The PDK used here is IHP SG13G2 with a modified .lib file: the timing, capacitance and power values were changed, while the .lef, .gds and wire RC files are unchanged. All results below are for the modified .lib, and differ from what the original PDK gives.

`config.mk`:
```
export PLATFORM = ihp-sg13g2
export DESIGN_NAME = uart_tx_serializer
export DESIGN_NICKNAME = d
export VERILOG_FILES = /design/src/rtl/uart_pkg.sv /design/src/rtl/uart_baud_counter.sv /design/src/rtl/uart_tx_serializer.sv
export SDC_FILE = /design/constraint.sdc
export NUM_CORES = 1
export LEC_CHECK = 0
export ABC_AREA = 1
export BUFFER_PORTS_ARGS = -buffer_cell sg13g2_buf_2
export CORE_UTILIZATION = 55
export CTS_BUF_LIST = sg13g2_buf_8
export CTS_CLUSTER_SIZE = 5
export DETAILED_ROUTE_END_ITERATION = 10
export LIB_FILES = /design/modified/sg13g2_stdcell_typ_1p20V_25C.lib
export PLACE_DENSITY = 0.8
export SLEW_MARGIN = 20
export SYNTH_ARGS = -nofsm -noshare
export SYNTH_HDL_FRONTEND = slang
export SYNTH_SLANG_ARGS = --single-unit
export TNS_END_PERCENT = 100
```
`constraint.sdc`:
```
create_clock -name clk -period 2.1 [get_ports clk]
set_clock_uncertainty 0.15 [all_clocks]
set_input_delay 0.525 -clock clk [delete_from_list [all_inputs] [get_ports clk]]
set_output_delay 0.525 -clock clk [all_outputs]
set_load 0.01 [all_outputs]
```
`src/rtl/uart_pkg.sv`:
```
// uart_pkg: shared types and constants for the UART transmit path.
//   tx_state_t   - shifter FSM states (IDLE, START, DATA, STOP)
//   UART_DATA_BITS, START_BIT, STOP_BIT - 8N1 framing constants
//   cnt_width()  - width of a counter that must hold 0..n-1 (at least 1 bit)
package uart_pkg;

    typedef enum logic [1:0] {
        IDLE  = 2'd0,
        START = 2'd1,
        DATA  = 2'd2,
        STOP  = 2'd3
    } tx_state_t;

    localparam int   UART_DATA_BITS = 8;
    localparam logic START_BIT      = 1'b0;
    localparam logic STOP_BIT       = 1'b1;

    function automatic int cnt_width(input int n);
        return (n > 1) ? $clog2(n) : 1;
    endfunction

endpackage

```
`src/rtl/uart_baud_counter.sv`:
```
// uart_baud_counter: counts clock cycles within one UART bit period.
// Ports:
//   clk      - system clock, rising edge
//   reset    - asynchronous active-high reset, counter -> 0
//   clear    - synchronous clear; holds the counter at 0 while high
//   bit_done - high for the single cycle in which the counter sits at
//              CLKS_PER_BIT-1 (last cycle of the current bit)
module uart_baud_counter
    import uart_pkg::*;
#(
    parameter int CLKS_PER_BIT = 434
) (
    input  logic clk,
    input  logic reset,
    input  logic clear,
    output logic bit_done
);

    localparam int            CW       = cnt_width(CLKS_PER_BIT);
    localparam logic [CW-1:0] TERMINAL = CW'(CLKS_PER_BIT - 1);

    logic [CW-1:0] cnt_q;
    logic [CW-1:0] cnt_d;

    // Combinational from the counter only, so the FSM can use it to pick
    // its next state without forming a loop through clear.
    assign bit_done = (cnt_q == TERMINAL);

    always_comb begin
        cnt_d = cnt_q + CW'(1);
        // Wrapping at terminal count doubles as the clear on every state
        // change inside a frame, since those changes happen only on bit_done.
        if (clear || bit_done) begin
            cnt_d = '0;
        end
    end

    always_ff @(posedge clk or posedge reset) begin
        if (reset) begin
            cnt_q <= '0;
        end else begin
            cnt_q <= cnt_d;
        end
    end

endmodule

```
`src/rtl/uart_tx_serializer.sv`:
```
// uart_tx_serializer: double-buffered 8N1 UART transmitter.
// A byte loaded into the holding register moves to the shift register as
// soon as the shifter is free, so the next byte can be loaded while the
// current one is on the wire.
// Ports:
//   clk      - system clock, rising edge
//   reset    - asynchronous active-high reset (abandons any frame in flight)
//   txdata   - byte to send, sampled when a load is accepted
//   ldtxdata - load strobe (one-cycle pulse)
//   txempty  - 1 = holding register free, a load will be accepted
//   txd      - registered serial output, idle high
//   txbusy   - 1 = a frame is being shifted out
//   overrun  - one-cycle pulse for every rejected load cycle
module uart_tx_serializer
    import uart_pkg::*;
#(
    parameter int CLKS_PER_BIT = 434
) (
    input  logic       clk,
    input  logic       reset,
    input  logic [7:0] txdata,
    input  logic       ldtxdata,
    output logic       txempty,
    output logic       txd,
    output logic       txbusy,
    output logic       overrun
);

    localparam logic [2:0] LAST_BIT = 3'(UART_DATA_BITS - 1);

    tx_state_t  state_q,   state_d;
    logic [7:0] hold_q,    hold_d;
    logic [7:0] shift_q,   shift_d;
    logic [2:0] bit_idx_q, bit_idx_d;
    logic       txempty_q, txempty_d;
    logic       txd_q,     txd_d;
    logic       txbusy_q,  txbusy_d;
    logic       overrun_q, overrun_d;
    logic       ld_prev_q, ld_prev_d;

    logic bit_done;
    logic baud_clear;
    logic load_accept;
    logic transfer;

    uart_baud_counter #(
        .CLKS_PER_BIT(CLKS_PER_BIT)
    ) u_baud (
        .clk     (clk),
        .reset   (reset),
        .clear   (baud_clear),
        .bit_done(bit_done)
    );

    // Held at zero while idle so START always begins with a full bit period.
    assign baud_clear = (state_q == IDLE);

    // ldtxdata is a pulse: only its first high cycle can load. Any further
    // cycle it stays high is a rejected load, even if the holding register
    // has drained in the meantime, so a stuck strobe never duplicates a byte.
    assign load_accept = ldtxdata && !ld_prev_q && txempty_q;

    // Holding register moves to the shifter when idle, or straight from the
    // last stop-bit cycle so back-to-back frames have no idle gap.
    assign transfer = !txempty_q &&
                      ((state_q == IDLE) || ((state_q == STOP) && bit_done));

    always_comb begin
        state_d   = state_q;
        hold_d    = hold_q;
        shift_d   = shift_q;
        bit_idx_d = bit_idx_q;
        txempty_d = txempty_q;
        ld_prev_d = ldtxdata;
        overrun_d = ldtxdata && !load_accept;

        // Load and transfer are mutually exclusive: one needs txempty_q=1,
        // the other txempty_q=0.
        if (load_accept) begin
            hold_d    = txdata;
            txempty_d = 1'b0;
        end

        unique case (state_q)
            IDLE: begin
                state_d = IDLE;
            end
            START: begin
                if (bit_done) begin
                    state_d   = DATA;
                    bit_idx_d = '0;
                end
            end
            DATA: begin
                if (bit_done) begin
                    if (bit_idx_q == LAST_BIT) begin
                        state_d = STOP;
                    end else begin
                        bit_idx_d = bit_idx_q + 3'd1;
                        shift_d   = shift_q >> 1;
                    end
                end
            end
            STOP: begin
                if (bit_done) begin
                    state_d = IDLE;
                end
            end
            default: begin
                state_d = IDLE;
            end
        endcase

        if (transfer) begin
            shift_d   = hold_q;
            txempty_d = 1'b1;
            state_d   = START;
        end

        // Line level is computed from the next state so txd changes on the
        // same edge as the state register.
        unique case (state_d)
            START:   txd_d = START_BIT;
            DATA:    txd_d = shift_d[0];
            STOP:    txd_d = STOP_BIT;
            default: txd_d = STOP_BIT;
        endcase

        txbusy_d = (state_d != IDLE);
    end

    always_ff @(posedge clk or posedge reset) begin
        if (reset) begin
            state_q   <= IDLE;
            hold_q    <= '0;
            shift_q   <= '0;
            bit_idx_q <= '0;
            txempty_q <= 1'b1;
            txd_q     <= 1'b1;
            txbusy_q  <= 1'b0;
            overrun_q <= 1'b0;
            ld_prev_q <= 1'b0;
        end else begin
            state_q   <= state_d;
            hold_q    <= hold_d;
            shift_q   <= shift_d;
            bit_idx_q <= bit_idx_d;
            txempty_q <= txempty_d;
            txd_q     <= txd_d;
            txbusy_q  <= txbusy_d;
            overrun_q <= overrun_d;
            ld_prev_q <= ld_prev_d;
        end
    end

    assign txempty = txempty_q;
    assign txd     = txd_q;
    assign txbusy  = txbusy_q;
    assign overrun = overrun_q;

endmodule
```
`ihp-sg13g2_excerpts/config.mk`:
```
# From ihp-sg13g2/config.mk (excerpt)
# The design's config.mk overrides what is set with ?=.
export DONT_USE_CELLS += \
sg13g2_lgcp_1 \
sg13g2_sighold \
sg13g2_slgcp_1 \
sg13g2_dfrbp_2
export IO_PLACER_V ?= Metal2
export IO_PLACER_H ?= Metal3
export MIN_ROUTING_LAYER    ?= Metal2
export MAX_ROUTING_LAYER    ?= Metal5
```
`ihp-sg13g2_excerpts/tech.lef`:
```
# From ihp-sg13g2/lef/sg13g2_tech.lef (excerpt)
LAYER Metal2
  TYPE ROUTING ;
  DIRECTION VERTICAL ;
  PITCH 0.48 ;
  WIDTH 0.20 ;
END Metal2
LAYER Metal3
  TYPE ROUTING ;
  DIRECTION HORIZONTAL ;
  PITCH 0.42 ;
  WIDTH 0.20 ;
END Metal3
LAYER Metal4
  TYPE ROUTING ;
  DIRECTION VERTICAL ;
  PITCH 0.48 ;
  WIDTH 0.20 ;
END Metal4
LAYER Metal5
  TYPE ROUTING ;
  DIRECTION HORIZONTAL ;
  PITCH 0.42 ;
  WIDTH 0.20 ;
END Metal5
# From ihp-sg13g2/lef/sg13g2_stdcell.lef (excerpt)
SITE CoreSite
  CLASS CORE ;
  SIZE 0.48 BY 3.78 ;
END CoreSite
```
`ihp-sg13g2_excerpts/setRC.tcl`:
```
# From ihp-sg13g2/setRC.tcl (excerpt)
# kohm/um and pF/um, for estimates until the routed wires are extracted.
set_layer_rc -layer Metal2 -resistance 2.53519E-03 -capacitance 1.69121E-04
set_layer_rc -layer Metal3 -resistance 1.54329E-03 -capacitance 1.82832E-04
set_layer_rc -layer Metal4 -resistance 6.31424E-04 -capacitance 1.66454E-04
set_layer_rc -layer Metal5 -resistance 6.84051E-04 -capacitance 8.57431E-05
set_wire_rc -signal -resistance 2.07259E-03 -capacitance 1.73072E-04
set_wire_rc -clock -resistance 2.48603E-03 -capacitance 1.44812E-04
```
`ihp-sg13g2_excerpts/modified/cells.lib`:
```
/* modified .lib: these are not the original PDK's values */
/* An excerpt, not the whole library; the values are the modified ones that the flow read. Cells:
   for some kinds of gate, the type with the most instances after synthesis (run 1). Some cells of
   the worst setup path after synthesis (run 1) are included. Some of that path's arcs have their
   delay table, with only the index points near the path's slews and loads. Of an arc's conditions,
   only those that set its delay on the path are kept. Further tables are examples, with their first
   few index points only. Everything else is left out. */
/* /design/modified/sg13g2_stdcell_typ_1p20V_25C.lib (modified) */
library (sg13g2_stdcell_typ_1p20V_25C) {
  delay_model : table_lookup;
  capacitive_load_unit (1,pf);
  leakage_power_unit : "1pW";
  time_unit : "1ns";
  voltage_unit : "1V";
  input_threshold_pct_fall : 50;
  input_threshold_pct_rise : 50;
  nom_voltage : 1.2;
  output_threshold_pct_fall : 50;
  output_threshold_pct_rise : 50;
  slew_lower_threshold_pct_fall : 20;
  slew_lower_threshold_pct_rise : 20;
  slew_upper_threshold_pct_fall : 80;
  slew_upper_threshold_pct_rise : 80;
  power_lut_template (POWER_7x7ds1) {
    variable_1 : input_transition_time;
    variable_2 : total_output_net_capacitance;
  }
  lu_table_template (TIMING_DELAY_7x7ds1) {
    variable_1 : input_net_transition;
    variable_2 : total_output_net_capacitance;
  }
  power_lut_template (passive_POWER_7x1ds1) {
    variable_1 : input_transition_time;
  }
  cell (sg13g2_a22oi_1) {
    area : 10.8486;
    cell_leakage_power : 113.869;
    pin (Y) {
      direction : "output";
      function : "!((A1*A2)+(B1*B2))";
      timing () {
        related_pin : "A1";
        timing_sense : negative_unate;
        timing_type : combinational;
        cell_rise (TIMING_DELAY_7x7ds1) {
          index_1 ("0.0186, 0.0966, 0.174");
          index_2 ("0.001, 0.0234, 0.039");
          values ( \
            "0.0584013, 0.200394, 0.2978", \
            "0.0885902, 0.236364, 0.334174", \
            "0.106543, 0.266305, 0.364989" \
          );
        }
      }
    }
    pin (A1) {
      direction : "input";
      capacitance : 0.00431402;
      rise_capacitance : 0.00428199;
      fall_capacitance : 0.00434604;
    }
    pin (A2) {
      direction : "input";
      capacitance : 0.00430301;
      rise_capacitance : 0.00437441;
      fall_capacitance : 0.00423162;
    }
    pin (B1) {
      direction : "input";
      capacitance : 0.00422264;
      rise_capacitance : 0.00441332;
      fall_capacitance : 0.00403197;
    }
    pin (B2) {
      direction : "input";
      capacitance : 0.00419139;
      rise_capacitance : 0.00427952;
      fall_capacitance : 0.00410328;
    }
  }
  cell (sg13g2_and3_1) {
    area : 12.7008;
    cell_leakage_power : 67.4645;
    pin (X) {
      direction : "output";
      function : "(A*B*C)";
      timing () {
        related_pin : "A";
        timing_sense : positive_unate;
        timing_type : combinational;
        cell_rise (TIMING_DELAY_7x7ds1) {
          index_1 ("0.0186, 0.0966");
          index_2 ("0.001, 0.0234, 0.039");
          values ( \
            "0.0629303, 0.115856, 0.14663", \
            "0.08519, 0.138473, 0.169448" \
          );
        }
      }
    }
    pin (A) {
      direction : "input";
      capacitance : 0.00263715;
      rise_capacitance : 0.00262974;
      fall_capacitance : 0.00264454;
    }
    pin (B) {
      direction : "input";
      capacitance : 0.00261499;
      rise_capacitance : 0.00265879;
      fall_capacitance : 0.00257118;
    }
    pin (C) {
      direction : "input";
      capacitance : 0.00262338;
      rise_capacitance : 0.00267967;
      fall_capacitance : 0.00256708;
    }
  }
  cell (sg13g2_buf_2) {
    area : 9.072;
    pin (X) {
      direction : "output";
      function : "A";
      timing () {
        related_pin : "A";
        timing_sense : positive_unate;
        timing_type : combinational;
        cell_rise (TIMING_DELAY_7x7ds1) {
          index_1 ("0.0186, 0.0966");
          index_2 ("0.0468, 0.078");
          values ( \
            "0.148918, 0.200561", \
            "0.194373, 0.245959" \
          );
        }
      }
    }
    pin (A) {
      direction : "input";
      capacitance : 0.00293357;
      rise_capacitance : 0.00298256;
      fall_capacitance : 0.00288458;
    }
  }
  cell (sg13g2_buf_4) {
    area : 14.5152;
    cell_leakage_power : 209.159;
    pin (X) {
      direction : "output";
      function : "A";
    }
    pin (A) {
      direction : "input";
      capacitance : 0.00414641;
      rise_capacitance : 0.0043223;
      fall_capacitance : 0.00397052;
    }
  }
  cell (sg13g2_dfrbpq_1) {
    area : 48.9888;
    cell_leakage_power : 301.204;
    pin (Q) {
      direction : "output";
      function : "IQ";
      timing () {
        related_pin : "CLK";
        timing_sense : non_unate;
        timing_type : rising_edge;
        cell_rise (TIMING_DELAY_7x7ds1) {
          index_1 ("0.0186, 0.0966");
          index_2 ("0.001, 0.0234");
          values ( \
            "0.114108, 0.161736", \
            "0.141535, 0.189582" \
          );
        }
      }
    }
    pin (CLK) {
      direction : "input";
      capacitance : 0.00296356;
      rise_capacitance : 0.0031772;
      fall_capacitance : 0.0027143;
      internal_power () {
        rise_power (passive_POWER_7x1ds1) {
          index_1 ("0.0186, 0.0966");
          values ( \
            "0.0171225, 0.0165238" \
          );
        }
      }
    }
    pin (D) {
      direction : "input";
      capacitance : 0.00151899;
      rise_capacitance : 0.0015082;
      fall_capacitance : 0.0015298;
    }
    pin (RESET_B) {
      direction : "input";
      capacitance : 0.00544273;
      rise_capacitance : 0.00545335;
      fall_capacitance : 0.00543387;
    }
    ff (IQ,IQN) {
      clear : "RESET_B'";
      clocked_on : "CLK";
      next_state : "D";
    }
  }
  cell (sg13g2_inv_1) {
    area : 5.4432;
    cell_leakage_power : 52.2927;
    pin (Y) {
      direction : "output";
      function : "!(A)";
      timing () {
        related_pin : "A";
        timing_sense : negative_unate;
        timing_type : combinational;
        cell_fall (TIMING_DELAY_7x7ds1) {
          index_1 ("0.0186, 0.0966");
          index_2 ("0.001, 0.0234");
          values ( \
            "0.0244571, 0.0887423", \
            "0.0488116, 0.144955" \
          );
        }
      }
    }
    pin (A) {
      direction : "input";
      capacitance : 0.00324022;
      rise_capacitance : 0.0032987;
      fall_capacitance : 0.00318175;
    }
  }
  cell (sg13g2_mux2_1) {
    area : 18.144;
    cell_leakage_power : 157.657;
    pin (X) {
      direction : "output";
      function : "(!S*A0)+(S*A1)";
      timing () {
        related_pin : "S";
        timing_sense : negative_unate;
        timing_type : combinational;
        when : "(A0 * !A1)";
        cell_fall (TIMING_DELAY_7x7ds1) {
          index_1 ("0.0966, 0.174");
          index_2 ("0.001, 0.0234");
          values ( \
            "0.166832, 0.230857", \
            "0.187468, 0.251378" \
          );
        }
      }
      internal_power () {
        related_pin : "S";
        rise_power (POWER_7x7ds1) {
          index_1 ("0.0186, 0.0966");
          index_2 ("0.001, 0.0234");
          values ( \
            "0.00780602, 0.00813334", \
            "0.00772747, 0.00803819" \
          );
        }
      }
    }
    pin (A0) {
      direction : "input";
      capacitance : 0.00392058;
      rise_capacitance : 0.00398044;
      fall_capacitance : 0.00386069;
    }
    pin (A1) {
      direction : "input";
      capacitance : 0.0040673;
      rise_capacitance : 0.00412693;
      fall_capacitance : 0.00400767;
    }
    pin (S) {
      direction : "input";
      capacitance : 0.00712094;
      rise_capacitance : 0.00718619;
      fall_capacitance : 0.00705568;
    }
  }
  cell (sg13g2_nand2_1) {
    area : 7.2576;
    cell_leakage_power : 41.4353;
    pin (Y) {
      direction : "output";
      function : "!(A*B)";
      timing () {
        related_pin : "A";
        timing_sense : negative_unate;
        timing_type : combinational;
        cell_rise (TIMING_DELAY_7x7ds1) {
          index_1 ("0.0186, 0.0966");
          index_2 ("0.001, 0.0234");
          values ( \
            "0.0281703, 0.107707", \
            "0.0541949, 0.160596" \
          );
        }
      }
    }
    pin (A) {
      direction : "input";
      capacitance : 0.00297251;
      rise_capacitance : 0.00301547;
      fall_capacitance : 0.00292955;
    }
    pin (B) {
      direction : "input";
      capacitance : 0.00306746;
      rise_capacitance : 0.00318891;
      fall_capacitance : 0.00294601;
    }
  }
  cell (sg13g2_nor2_1) {
    area : 7.2576;
    cell_leakage_power : 33.1694;
    pin (Y) {
      direction : "output";
      function : "!(A+B)";
      internal_power () {
        related_pin : "B";
        rise_power (POWER_7x7ds1) {
          index_1 ("0.0186, 0.0966");
          index_2 ("0.001, 0.0234");
          values ( \
            "0.00272673, 0.00323673", \
            "0.0026249, 0.00292754" \
          );
        }
      }
    }
    pin (A) {
      direction : "input";
      capacitance : 0.00389207;
      rise_capacitance : 0.00385559;
      fall_capacitance : 0.00392855;
    }
    pin (B) {
      direction : "input";
      capacitance : 0.0037364;
      rise_capacitance : 0.00383075;
      fall_capacitance : 0.00364204;
    }
  }
  cell (sg13g2_nor3_1) {
    area : 9.072;
    pin (Y) {
      direction : "output";
      function : "!(A+B+C)";
      timing () {
        related_pin : "C";
        timing_sense : negative_unate;
        timing_type : combinational;
        cell_rise (TIMING_DELAY_7x7ds1) {
          index_1 ("0.0186, 0.0966, 0.174");
          index_2 ("0.001, 0.0234");
          values ( \
            "0.0428766, 0.199604", \
            "0.0623438, 0.22255", \
            "0.0751902, 0.246205" \
          );
        }
      }
    }
    pin (A) {
      direction : "input";
      capacitance : 0.00385405;
      rise_capacitance : 0.00380177;
      fall_capacitance : 0.00390633;
    }
    pin (B) {
      direction : "input";
      capacitance : 0.00386849;
      rise_capacitance : 0.00385619;
      fall_capacitance : 0.00388081;
    }
    pin (C) {
      direction : "input";
      capacitance : 0.00371041;
      rise_capacitance : 0.00380951;
      fall_capacitance : 0.00361132;
    }
  }
  cell (sg13g2_o21ai_1) {
    area : 9.072;
    cell_leakage_power : 73.4512;
    pin (Y) {
      direction : "output";
      function : "!((A1+A2)*B1)";
      timing () {
        related_pin : "A1";
        timing_sense : negative_unate;
        timing_type : combinational;
        cell_rise (TIMING_DELAY_7x7ds1) {
          index_1 ("0.0186, 0.0966");
          index_2 ("0.001, 0.0234, 0.039");
          values ( \
            "0.0675099, 0.225863, 0.334294", \
            "0.0963018, 0.258592, 0.367309" \
          );
        }
      }
    }
    pin (A1) {
      direction : "input";
      capacitance : 0.00445045;
      rise_capacitance : 0.00457272;
      fall_capacitance : 0.00432817;
    }
    pin (A2) {
      direction : "input";
      capacitance : 0.00440959;
      rise_capacitance : 0.00465635;
      fall_capacitance : 0.00416283;
    }
    pin (B1) {
      direction : "input";
      capacitance : 0.00423671;
      rise_capacitance : 0.0043555;
      fall_capacitance : 0.00411792;
    }
  }
  cell (sg13g2_or2_1) {
    area : 9.072;
    cell_leakage_power : 63.1923;
    pin (X) {
      direction : "output";
      function : "(A+B)";
      timing () {
        related_pin : "A";
        timing_sense : positive_unate;
        timing_type : combinational;
        cell_rise (TIMING_DELAY_7x7ds1) {
          index_1 ("0.0186, 0.0966, 0.174");
          index_2 ("0.001, 0.0234");
          values ( \
            "0.0665127, 0.144362", \
            "0.110366, 0.188833", \
            "0.138646, 0.21814" \
          );
        }
      }
    }
    pin (A) {
      direction : "input";
      capacitance : 0.00239469;
      rise_capacitance : 0.00238552;
      fall_capacitance : 0.00240384;
    }
    pin (B) {
      direction : "input";
      capacitance : 0.00222821;
      rise_capacitance : 0.00227849;
      fall_capacitance : 0.00217791;
    }
  }
  cell (sg13g2_xor2_1) {
    area : 14.5152;
    cell_leakage_power : 81.3195;
    pin (X) {
      direction : "output";
      function : "(A^B)";
      timing () {
        related_pin : "A";
        timing_sense : non_unate;
        timing_type : combinational;
        cell_rise (TIMING_DELAY_7x7ds1) {
          index_1 ("0.0186, 0.0966");
          index_2 ("0.001, 0.0234, 0.039");
          values ( \
            "0.0569644, 0.184947, 0.272602", \
            "0.0847194, 0.217054, 0.304994" \
          );
        }
      }
    }
    pin (A) {
      direction : "input";
      capacitance : 0.00580272;
      rise_capacitance : 0.00587179;
      fall_capacitance : 0.00573365;
    }
    pin (B) {
      direction : "input";
      capacitance : 0.00518697;
      rise_capacitance : 0.00526894;
      fall_capacitance : 0.00510499;
    }
  }
}
```
Results with the modified .lib:
# Word-level counts from Yosys, hierarchy flattened
# Cells that the tools add are included.
# totals
regBits,35
in_bits,11
wordCells,60
# op_classes
addsub,2
n_eq_ne,11
muxes,18
n_reduce_logical,18
# op_table
cell,count
two-way mux 8 bit,4
two-way mux 2 bit,5
nonzero test 2 bit,5
"adder 9 x 1 -> 9 bit, second input constant",1
"== test 9 bit, second input constant",1
two-way mux 3 bit,3
two-way mux 9 bit,1
"inequality test 2 bit, second input constant",4
one-hot mux 2 bit (4 select lines),1
"== test 2 bit, second input constant",3
one-hot mux 3 bit (2 select lines),1
logical AND 1 bit,5
"== test 2 x 1 -> 1 bit, second input constant",2
AND reduction 4 bit,1
"adder 3 x 1 -> 3 bit, second input constant",1
"== test 3 bit, second input constant",1
zero test 1 bit,3
AND reduction 3 bit,1
zero test 2 bit,1
logical OR 1 bit,2
two-way mux 1 bit,2
one-hot mux 1 bit (2 select lines),1

# Logic depth before layout (Yosys ltp)
# Gate-level depths: netlist (run 1).
# depth
depth_word,7
mapped_depth,11
ltp_nobuf,10

# Modules after synthesis
# From an unflattened synthesis (run 1), not the netlist that was laid out.
# hier_totals
hier_cells,157
hier_area_um2,2857.4
# by_module_without_submodules
module,n_inst,cells_per_inst,area_per_inst_um2
uart_tx_serializer,1,105,2031.9
uart_baud_counter,1,52,825.6

# Least setup slack after synthesis (run 1)
# Ideal clock, no wire load.
# synth_path
path_type,input-to-reg
from,input ldtxdata
to,register hold_q[7]
arrival_time_ps,1045
required_time_ps,1861
setup_slack_ps,816
stages,4
path_buffers,1
cell_sequence,inv_1 -> nor3_1 -> buf_2 -> mux2_1
# synth_between
elab_chain_len,2
# synth_rtl
item,line_no,text
from (decl),uart_tx_serializer.sv:22,"input logic ldtxdata,"
logical AND 1 bit (2 in series),uart_tx_serializer.sv:61,assign load_accept = ldtxdata && !ld_prev_q && txempty_q;
to (signal assigned),uart_tx_serializer.sv:145,hold_q <= hold_d;
to (decl),uart_tx_serializer.sv:32,"logic [7:0] hold_q, hold_d;"
# Every way passes these cells.
# A chain may end at the register's enable or synchronous reset.

# Worst setup path in the final report (run 1)
# layout_path
from,register u_baud.cnt_q[0]
to,register shift_q[3]
# layout_between
elab_chain_len,6
word_cells_on_any_way,9
cone_classes,eq/ne: 2; mux: 1; reduce/logical: 6
# layout_rtl
item,line_no,text
from (decl),uart_baud_counter.sv:22,logic [CW-1:0] cnt_q;
from (signal assigned),uart_baud_counter.sv:42,cnt_q <= cnt_d;
== test 9 bit *,uart_baud_counter.sv:27,assign bit_done = (cnt_q == TERMINAL);
logical AND 1 bit,uart_tx_serializer.sv:66,((state_q == IDLE) || ((state_q == STOP) && bit_done));
logical OR 1 bit,uart_tx_serializer.sv:66,
logical AND 1 bit,uart_tx_serializer.sv:65,assign transfer = !txempty_q &&
inequality test 2 bit (no source line) or nonzero test 2 bit (tied branches),-,
AND reduction 3 bit (no source line),-,
to (signal assigned),uart_tx_serializer.sv:146,shift_q <= shift_d;
to (decl),uart_tx_serializer.sv:33,"logic [7:0] shift_q, shift_d;"
# Every way passes the cells marked *; elsewhere a longest branch is shown, timed or not.

# Cells and area after synthesis (run 1), for the excerpt's cell types
# synth_cells_by_type
cell,count,total_area_um2
dfrbpq_1,35,1714.6
nor2_1,19,137.9
nand2_1,17,123.4
inv_1,12,65.3
nor3_1,10,90.7
mux2_1,7,127.0
a22oi_1,7,75.9
and3_1,6,76.2
o21ai_1,2,18.1
buf_4,1,14.5
xor2_1,1,14.5
buf_2,1,9.1
or2_1,1,9.1
other types (13),35,357.4
total,154,2833.8

# Slew, load and delay along the worst setup path after synthesis (run 1)
# Ideal clock, no wire load.
# synth_path_start
path_type,input-to-reg
port_arrival_ns,0.5250
# synth_arcs
cell,pins,edge_in_out,in_slew_ns,output_load_pF,cell_delay_ns
inv_1,A->Y,rise->fall,0.0000,0.0075,0.0352
nor3_1,C->Y,fall->rise,0.0318,0.0063,0.0832
buf_2,A->X,rise->rise,0.0925,0.0618,0.2168
mux2_1,S->X,rise->fall,0.1589,0.0015,0.1850
# synth_capture
arrival_time_ns,1.0452
required_time_ns,1.8614
setup_slack_ns,0.8162

Results with the modified .lib:
==> results.json, run 1 <==
{
  "worst-slew-pin-transition_ps": 299,
  "multi_input_combinational_cell_area_um2": 998,
  "wl_per_cell_um": 23.0,
  "synth_cell_type_count": 26,
  "final_design_area_no_fill_um2": 3250,
  "routed_wl_mm": 4.37,
  "fp.dieArea_um2": 11400,
  "crit_family": "simple AND/OR/NAND/NOR gates",
  "run_status": "complete, no violations",
  "synth.area.top_cells": "sg13g2_dfrbpq_1 61%, sg13g2_nor2_1 4.9%, sg13g2_mux2_1 4.5%",
  "first_pass_grt_wire_length_mm": 7.38,
  "number_of_top_level_pins": 15,
  "grt_overflow": 0,
  "synth_warnings": 1,
  "post_cts_resize_count": 0,
  "reg2reg_depth": 8,
  "fill_cells": 231,
  "critPathCaptureType": "flop",
  "grt_setup_unrepaired": "no",
  "timing_max_transition_violations_final": 0,
  "drtAntennaViolNets": 0,
  "placer_congestion_estimate": 0.497,
  "worst-endpoint-required_ps": 2060,
  "synth_compound_area_share_pct": 5.05,
  "dr_wl_metal3_mm": 1.74,
  "synth-seq-cells": 35,
  "muxShareOfSynthArea_pct": 4.48,
  "worstPathBufferInverterCount": 1,
  "post_synth_and_or_nand_nor_area_fraction_pct": 25.2,
  "worstPathCellList": "nand2_1 -> nor3_2 -> nor2_2 -> nor2_2 -> buf_1 -> nor2_2 -> nand2_1 -> nand2_1",
  "antenna_cells_inserted": 0,
  "synth_top_flop_cell": "sg13g2_dfrbpq_1",
  "setup.worst_path.class": "flop to flop",
  "initial_util_pct": 58.2,
  "post_route_cells_drive_above_1_share_pct": 21.1,
  "worstReg2RegEnd": "shift_q[3]$_DFFE_PP0P_",
  "max_cap_viol_count": 0,
  "postCtsSetupBuffers": 0,
  "setup-tns-final_ps": 0,
  "tritoncts.num_buffers": 9,
  "critical_path_arrival_ps": 1340,
  "drt-metal2-wl_mm": 2.49,
  "synth_fp_nets": 165,
  "die_h_um": 107,
  "cp.depth": 8,
  "postSynthCellCount": 154,
  "well_tap_count": 0,
  "worst_setup_hold_path_clk_slew_ps": 30,
  "finalSetupViolations": 0,
  "synth_top_cells_by_count": "35 x sg13g2_dfrbpq_1, 19 x sg13g2_nor2_1, 17 x sg13g2_nand2_1, 12 x sg13g2_inv_1, 10 x sg13g2_nor3_1",
  "seqCellArea_um2": 1710,
  "synth_comb_area_leader": "simple AND/OR/NAND/NOR gates",
  "syn_avg_cell_area_um2": 18.4,
  "rrSetupSlack_ps": 720,
  "critPathSlowestCell": "sg13g2_buf_1",
  "area_growth_synth_to_finish_pct": 14.8,
  "worst_hold_path_type": "flop to flop",
  "synthMostInstantiatedCell": "sg13g2_dfrbpq_1",
  "number_of_global_route_vias_before_repair": 1195,
  "finalHoldViolations": 0,
  "synth_largest_type_area_fraction_pct": 60.5,
  "vdd_ir_drop_max_v": 0.00459,
  "post_synthesis_cell_area_um2": 2830,
  "cts_num_sinks": 35,
  "timing.fmax_mhz": 727,
  "timing.critical_path.from": "u_baud.cnt_q[0]$_DFF_PP0_",
  "grt_antenna_before_repair": 0,
  "detailedRoute.firstPassIterationCount": 4,
  "clock_tree.htree_level_count": 3,
  "clk_latency_ps": 210,
  "place.port_buffers": 14,
  "power_per_cell_area_nw_per_um2": 678,
  "grt_max_degree": 9,
  "crit_path_start_kind": "flop",
  "first_iter_violations": 63,
  "critical_path_peak_fanout": 7,
  "netlist.top_cell.by_area": "sg13g2_dfrbpq_1",
  "area_share_of_xor_xnor_cells_in_the_synthesized_design_pct": 0.512,
  "cts-root-to-sink-buffers": 2,
  "die_width_um": 107,
  "worstReg2RegStart": "u_baud.cnt_q[0]$_DFF_PP0_",
  "dpl-instance-area_um2": 3010,
  "grt_util_all_layers_pct": 6.00,
  "cts_tree": "built",
  "static-leakage-power_nw": 93.3,
  "endpoint": "shift_q[3]$_DFFE_PP0P_",
  "via_density_per_instance": 6.14,
  "place.detailed.hpwl_mm": 3.18,
  "ratio_of_final_minimum_period_to_clock_period_pct": 65.5,
  "drc": 0,
  "timing.max_slew.rel_slack_pct": 88.1,
  "yosysSeqAreaShare_pct": 60.5,
  "core_area_um2": 4870,
  "number_of_max_fanout_violations_in_the_final_report": 0,
  "fp-row-count": 18,
  "cts_hold_buf": 0,
  "final_net_count": 198,
  "dr_total_vias": 1166,
  "wl_metal4_um": 139,
  "critical-path-max-stage-delay_ps": 230,
  "finalCriticalPeriod_ps": 1380,
  "cts_root_buf": "sg13g2_buf_8"
}
layer usage:
layer / global-route usage [%] / part of all wire (%) / vias to the layer above
Metal2: 16.4 / 57 / 526
Metal4: 0 / 3.2 / 0
Metal1: - / - / 604
Metal5: 0 / 0 / -
Metal3: 8.54 / 40 / 36
layout by cell type, fill, tap and decap left out, types with 3 or more instances in the layout:
| master | count |
|---|---|
| sg13g2_a21oi_1 | 4 |
| sg13g2_a22oi_1 | 7 |
| sg13g2_and2_1 | 4 |
| sg13g2_and3_1 | 6 |
| sg13g2_buf_1 | 8 |
| sg13g2_buf_2 | 16 |
| sg13g2_buf_8 | 9 |
| sg13g2_dfrbpq_1 | 35 |
| sg13g2_inv_1 | 17 |
| sg13g2_inv_2 | 3 |
| sg13g2_mux2_1 | 7 |
| sg13g2_nand2_1 | 17 |
| sg13g2_nand2_2 | 3 |
| sg13g2_nand3_1 | 3 |
| sg13g2_nor2_1 | 19 |
| sg13g2_nor2_2 | 3 |
| sg13g2_nor2b_1 | 7 |
| sg13g2_nor3_1 | 10 |
metrics by stage:
stage	hold slack, ps	cells	worst slack (ps)	total power [mW]	utilization, %
global route	83.0	190	628	2.26	66.9
detailed placement	65.6	176	606	1.68	61.9
CTS	69.8	190	734	2.21	66.9
finish	65.7	190	724	2.20	66.9
floorplan	41.0	154	506	1.65	-
global placement	55.8	176	642	1.67	61.9
logic make-up (layout without fill, tap and decap cells):
family	count (synthesis)	count (layout)
buffers and inverters	18	54
AO/OA/AOI/OAI	14	14
XOR/XNOR	1	1
flip-flops	35	35
multiplexers	7	7
AND/OR/NAND/NOR	79	79
sequential cells by signal (all words and copies together), names as in the netlist:
register      cells
bit_idx_q         3
hold_q            8
ld_prev_q         1
overrun           1
shift_q           8
state_q           2
txbusy            1
txd               1
txempty           1
u_baud.cnt_q      9
final cells by class:
type	instances	area share [%]
Sequential cell	35	52.7
Multi-Input combinational cell	101	30.7
Clock buffer	9	6.53
Timing Repair Buffer	24	6.25
Inverter	16	3.01
Clock inverter	5	0.837
worst register-to-register path, stage delays in order (launching register included):
cell,delay (ps)
sg13g2_dfrbpq_1,160
sg13g2_nand2_1,140
sg13g2_nor3_2,170
sg13g2_nor2_2,70
sg13g2_nor2_2,110
sg13g2_buf_1,230
sg13g2_nor2_2,100
sg13g2_nand2_1,80
sg13g2_nand2_1,90
power by group:
group | internal [mW] | switching, mW
Sequential | 1.55 | 0.0348
Combinational | 0.0448 | 0.0316
Clock | 0.345 | 0.198
how the worst min path moves through the flow:
stage                              startpoint                         to  slack, ps  depth (start not counted)
CTS                 u_baud.cnt_q[0]$_DFF_PP0_  u_baud.cnt_q[0]$_DFF_PP0_         70                          1
global route        u_baud.cnt_q[0]$_DFF_PP0_  u_baud.cnt_q[0]$_DFF_PP0_         80                          1
global placement    u_baud.cnt_q[0]$_DFF_PP0_  u_baud.cnt_q[0]$_DFF_PP0_         60                          1
floorplan           u_baud.cnt_q[0]$_DFF_PP0_  u_baud.cnt_q[0]$_DFF_PP0_         40                          1
finish              u_baud.cnt_q[0]$_DFF_PP0_  u_baud.cnt_q[0]$_DFF_PP0_         70                          1
detailed placement  u_baud.cnt_q[0]$_DFF_PP0_  u_baud.cnt_q[0]$_DFF_PP0_         70                          1
Power figures use the tool's default switching activity.
==> run 2, diff against run 1 <==
- ABC_AREA: 1 -> 0
- PLACE_DENSITY: 0.8 -> 0.79
- clock period: 2.1 -> 1.3 ns (I/O delays scaled with it)
Results with the modified .lib:
==> results.json, run 2 <==
{
  "detailedRoute.firstPassIterationCount": 4,
  "drtAntennaViolNets": 0,
  "placement.setup.worst_slack_ps": 64.1,
  "placer_congestion_estimate": 0.474,
  "netlist.top_cell.by_area": "sg13g2_dfrbpq_1",
  "worst-slew-pin-transition_ps": 320,
  "synth-seq-cells": 35,
  "well_tap_count": 0,
  "synth.area.top_cells": "sg13g2_dfrbpq_1 57%, sg13g2_mux2_1 6.1%, sg13g2_o21ai_1 4.8%",
  "post_route_cells_drive_above_1_share_pct": 19.3,
  "p_sw_mw": 0.364,
  "pwr-share-comb_pct": 2.0,
  "via_density_per_instance": 6.41,
  "worst_setup_hold_path_clk_slew_ps": 30,
  "postSynthCellCount": 161,
  "die_width_um": 109,
  "worstHoldStart": "ldtxdata",
  "clock_tree.htree_level_count": 3,
  "timing.critical_path.from": "u_baud.cnt_q[0]$_DFF_PP0_",
  "synth_cell_type_count": 26,
  "first_iter_violations": 82,
  "syn_avg_cell_area_um2": 18.6,
  "crit_path_start_kind": "flop",
  "vdd_ir_drop_max_v": 0.00496,
  "dr_wl_metal3_mm": 1.99,
  "drt-metal2-wl_mm": 2.59,
  "synth_largest_type_area_fraction_pct": 57.2,
  "final_net_count": 210,
  "grt_antenna_before_repair": 0,
  "number_of_max_fanout_violations_in_the_final_report": 0,
  "drc": 0,
  "die_h_um": 109,
  "largest_registers": "u_baud.cnt_q: 9 flops, hold_q: 8 flops, shift_q: 8 flops",
  "grt_util_all_layers_pct": 5.98,
  "finalSetupViolations": 0,
  "synthMostInstantiatedCell": "sg13g2_dfrbpq_1",
  "ratio_of_final_minimum_period_to_clock_period_pct": 94.2,
  "place.port_buffers": 14,
  "cts_num_sinks": 35,
  "fp-row-count": 19,
  "p_clk_share_pct": 26.3,
  "synth_warnings": 1,
  "p_seq_share_pct": 71.6,
  "worstReg2RegStart": "u_baud.cnt_q[0]$_DFF_PP0_",
  "dr_total_vias": 1294,
  "biggest_register": "u_baud.cnt_q",
  "fin_hold_ws_ps": 72.5,
  "setup-tns-final_ps": 0,
  "worst_hold_path_type": "primary input to flop",
  "timing.max_slew.rel_slack_pct": 87.2,
  "power.internal_mw": 2.92,
  "tritoncts.num_buffers": 9,
  "setup.worst_path.class": "flop to flop",
  "grt_overflow": 0,
  "timing.fmax_mhz": 816,
  "critical_path_peak_fanout": 6,
  "max_cap_viol_count": 0,
  "clk_latency_ps": 210,
  "fp.dieArea_um2": 11800,
  "switching_share_pct": 11.1,
  "final_common_cell": "sg13g2_dfrbpq_1",
  "finalHoldViolations": 0,
  "synth_fp_nets": 172,
  "first_pass_grt_wire_length_mm": 8.08,
  "antenna_cells_inserted": 0,
  "final_cell_mix": "35 x sg13g2_dfrbpq_1, 19 x sg13g2_nor2_1, 17 x sg13g2_inv_1, 17 x sg13g2_buf_2, 16 x sg13g2_o21ai_1",
  "cts_root_buf": "sg13g2_buf_8",
  "wl_metal4_um": 215,
  "routed_wl_mm": 4.80,
  "timing_max_transition_violations_final": 0,
  "totalPowerFinal_mw": 3.28,
  "cts_tree": "built",
  "post_synthesis_cell_area_um2": 3000,
  "initial_util_pct": 56.8,
  "place.detailed.hpwl_mm": 3.54,
  "number_of_global_route_vias_before_repair": 1283,
  "static-leakage-power_nw": 105,
  "yosysSeqAreaShare_pct": 57.2,
  "top_layer": "Metal4",
  "number_of_top_level_pins": 15,
  "grt_setup_unrepaired": "no",
  "power_per_cell_area_nw_per_um2": 945,
  "synth_top_flop_cell": "sg13g2_dfrbpq_1",
  "critPathCaptureType": "flop",
  "cts-root-to-sink-buffers": 2,
  "wl_per_cell_um": 23.7,
  "critical_path_arrival_ps": 1180,
  "cts_hold_buf": 0,
  "run_status": "complete, no violations",
  "postLayoutSetupSlackWorst_ps": 75.1,
  "worst-endpoint-required_ps": 1260,
  "synth_top_cells_by_count": "35 x sg13g2_dfrbpq_1, 19 x sg13g2_nor2_1, 16 x sg13g2_o21ai_1, 13 x sg13g2_inv_1, 10 x sg13g2_mux2_1",
  "largest_register_ffs": 9,
  "core_area_um2": 5270,
  "grt_max_degree": 9,
  "final_core_util_pct": 65.8,
  "area_growth_synth_to_finish_pct": 15.9,
  "finalCriticalPeriod_ps": 1220
}
[run 2: changes by cell type after synthesis, moves of 4 or more]
cell | before | now
sg13g2_nand2_1 | 17 | 5
sg13g2_nor2b_1 | 7 | 3
sg13g2_nor3_1 | 10 | 4
sg13g2_and3_1 | 6 | 0
sg13g2_xnor2_1 | 0 | 4
sg13g2_nand3_1 | 3 | 8
sg13g2_o21ai_1 | 2 | 16
[run 2: cells by family after synthesis]
group	after synthesis	synth area share (%)
AOI/OAI and AO/OA	31	10.4
xor gates and xnor gates	8	3.88
buffers and inverters	20	4.91
DFF	35	57.2
muxes	10	6.06
and+or+nand+nor	57	17.5
[run 2: per-stage QoR]
| step | cell area [µm²] | cells |
|---|---|---|
| 3_5_place_dp | 3200 | 186 |
| 2_1_floorplan | 3000 | 161 |
| 4_1_cts | 3440 | 200 |
| 6_report | 3470 | 202 |
| 5_1_grt | 3470 | 202 |
| 3_3_place_gp | 3200 | 186 |
[run 2: layout make-up]
class                      instances  area (µm²)
clock buffer                       9         212
sequential                        35        1710
fill                             243        1800
multi-input combinational        106        1140
timing repair buffer              34         301
clock inverter                     5        27.2
inverter                          13        72.6
[run 2: layer usage]
metal | global-route usage, % | vias to the layer above
Metal1 | - | 660
Metal2 | 16.3 | 593
Metal4 | 0.243 | 0
Metal5 | 0 | -
Metal3 | 8.50 | 41
[run 2: worst paths after layout]
kind,endpoint,slack (ps),cells past startpoint
min in group asynchronous,hold_q[6]$_DFFE_PP0P_,230,2
setup reg to reg,state_q[0]$_DFF_PP0_,80,6
hold reg to reg,u_baud.cnt_q[0]$_DFF_PP0_,110,1
max in group asynchronous,shift_q[5]$_DFFE_PP0P_,460,3
setup / recovery,state_q[0]$_DFF_PP0_,80,6
hold / removal,ld_prev_q$_DFF_PP0_,70,1
[run 2: critical path, cell delays in order (launching register included)]
cell	delay [ps]
sg13g2_dfrbpq_1	180
sg13g2_nand2_2	140
sg13g2_nor3_2	150
sg13g2_nand2_2	140
sg13g2_buf_2	160
sg13g2_a21oi_1	100
sg13g2_a21oi_1	100
[run 2: repair_timing]
action                     4_1_cts  5_1_grt
setup buffers                    0        2
gates resized for setup          0        4
setup endpoints to repair        0       11
[run 2: power by group through the flow]
stage / clock, mW / combinational (mW) / sequential (mW)
final: 0.864 / 0.0673 / 2.35
after global routing: 0.931 / 0.0758 / 2.35
after CTS: 0.882 / 0.0684 / 2.35
after detailed placement: 0 / 0.0685 / 2.37
after global placement: 0 / 0.0651 / 2.37
after floorplan: 0 / 0.0421 / 2.36
==> run 3, diff against run 2 <==
- CORE_UTILIZATION: 55 -> 50
- PLACE_DENSITY: 0.79 -> 0.73
Results with the modified .lib:
==> results.json, run 3 (synthesis gave the netlist of run 2 again) <==
{
  "run_status": "complete, no violations",
  "critPathSlowestCell": "sg13g2_nand2b_2",
  "worst-endpoint-required_ps": 1280,
  "finalCriticalPeriod_ps": 1230,
  "critical_path_arrival_ps": 1210,
  "timing.max_slew.rel_slack_pct": 87.6,
  "largest_register_ffs": 9,
  "crit_top_cell": "sg13g2_mux2_1",
  "timing.fmax_mhz": 812,
  "antenna_cells_inserted": 0,
  "placer_congestion_estimate": 0.472,
  "final_common_cell": "sg13g2_dfrbpq_1",
  "fp-row-count": 20,
  "dpl-instance-area_um2": 3190,
  "final_cell_mix": "35 x sg13g2_dfrbpq_1, 19 x sg13g2_nor2_1, 18 x sg13g2_buf_2, 16 x sg13g2_inv_1, 16 x sg13g2_o21ai_1",
  "clock_tree.htree_level_count": 3,
  "worst_setup_hold_path_clk_slew_ps": 30,
  "final_net_count": 207,
  "finalSetupViolations": 0,
  "number_of_max_fanout_violations_in_the_final_report": 0,
  "clk_latency_ps": 210,
  "critical-path-max-stage-delay_ps": 180,
  "setup.worst_path.class": "flop to flop",
  "worstPathCellList": "nand2b_2 -> nor3_2 -> nand3_1 -> buf_2 -> mux2_1 -> mux2_1",
  "place.detailed.hpwl_mm": 3.54,
  "core_area_um2": 5810,
  "final_design_area_no_fill_um2": 3450,
  "crit_path_start_kind": "flop",
  "vdd_ir_drop_max_v": 0.00998,
  "multi_input_combinational_cell_area_um2": 1140,
  "cts-root-to-sink-buffers": 2,
  "grt_max_degree": 9,
  "crit_family": "simple AND/OR/NAND/NOR gates",
  "post_route_cells_drive_above_1_share_pct": 20.6,
  "via_density_per_instance": 6.39,
  "biggest_register": "u_baud.cnt_q",
  "worst_hold_path_type": "primary input to flop",
  "die_width_um": 112,
  "postLayoutSetupSlackWorst_ps": 67.8,
  "wl_per_cell_um": 23.7,
  "number_of_global_route_vias_before_repair": 1302,
  "die_h_um": 112,
  "dr_total_vias": 1272,
  "drtAntennaViolNets": 0,
  "cts_tree": "built",
  "area_growth_synth_to_finish_pct": 15.3,
  "setup-tns-final_ps": 0,
  "worstPathBufferInverterCount": 1,
  "fill_cells": 302,
  "cts_root_buf": "sg13g2_buf_8",
  "first_pass_grt_wire_length_mm": 7.73,
  "placement.setup.worst_slack_ps": -31.6,
  "worst-slew-pin-transition_ps": 312,
  "detailedRoute.firstPassIterationCount": 4,
  "grt_util_all_layers_pct": 5.64,
  "tritoncts.num_buffers": 9,
  "ratio_of_final_minimum_period_to_clock_period_pct": 94.8,
  "grt_overflow": 0,
  "fp.dieArea_um2": 12600,
  "grt_antenna_before_repair": 0,
  "place.port_buffers": 14,
  "number_of_top_level_pins": 15,
  "largest_registers": "u_baud.cnt_q: 9 flops, hold_q: 8 flops, shift_q: 8 flops",
  "drc": 0,
  "finalHoldViolations": 0,
  "timing_max_transition_violations_final": 0,
  "cts_num_sinks": 35,
  "first_iter_violations": 37,
  "initial_util_pct": 51.6,
  "max_cap_viol_count": 0,
  "seqCellArea_um2": 1710,
  "critical_path_peak_fanout": 5,
  "critPathCaptureType": "flop",
  "final_core_util_pct": 59.5,
  "static-leakage-power_nw": 132,
  "power_per_cell_area_nw_per_um2": 950,
  "fin_hold_ws_ps": 70.6,
  "well_tap_count": 0,
  "routed_wl_mm": 4.71
}
==> run 3: changes by cell type in the layout (fill, tap and decap cells not counted), sizes merged <==
cell,previous run,this run
buf,43,40
==> run 3: path summary, 6_finish.rpt <==
path / from / end / slack (ps) / depth (start not counted)
max: u_baud.cnt_q[6]$_DFF_PP0_ / shift_q[0]$_DFF_PP0_ / 70 / 6
min: ldtxdata / ld_prev_q$_DFF_PP0_ / 70 / 1
max reg2reg: u_baud.cnt_q[6]$_DFF_PP0_ / shift_q[0]$_DFF_PP0_ / 70 / 6
min reg2reg: u_baud.cnt_q[0]$_DFF_PP0_ / u_baud.cnt_q[0]$_DFF_PP0_ / 100 / 1
max in group asynchronous: reset / hold_q[4]$_DFFE_PP0P_ / 470 / 3
min in group asynchronous: reset / u_baud.cnt_q[5]$_DFF_PP0_ / 240 / 2
==> run 3: cell type report <==
cell class              count  share of cell area (%)
clock inverters             5                   0.788
clock buffers               9                    6.14
multi-input cells         106                    33.1
inverters                  13                    2.15
repair buffers             31                    8.14
flip-flops and latches     35                    49.6
==> run 3: routing by layer <==
metal / global-route usage (%) / wire length (µm) / up-vias
Metal5: 0 / 0 / -
Metal2: 14.9 / 2550 / 573
Metal4: 0.0771 / 233 / 0
Metal3: 8.44 / 1930 / 47
Metal1: - / - / 652
==> run 3: repair_timing <==
item	4_1_cts	5_1_grt
setup endpoints to repair	4	9
hold endpoints to repair	0	0
setup buffers	0	0
hold buffers	0	0
resized for setup	1	5
==> run 3: where the power goes <==
part	internal, mW	total (mW)	switching, mW
clock network	0.557	0.867	0.310
registers	2.32	2.35	0.0250
logic	0.0371	0.0675	0.0304
==> run 3: per-stage QoR <==
| step | total power [mW] | std cells |
|---|---|---|
| after floorplan | 2.40 | 161 |
| after global placement | 2.43 | 185 |
| after CTS | 3.30 | 199 |
| after detailed placement | 2.44 | 185 |
| after global routing | 3.35 | 199 |
| final | 3.28 | 199 |
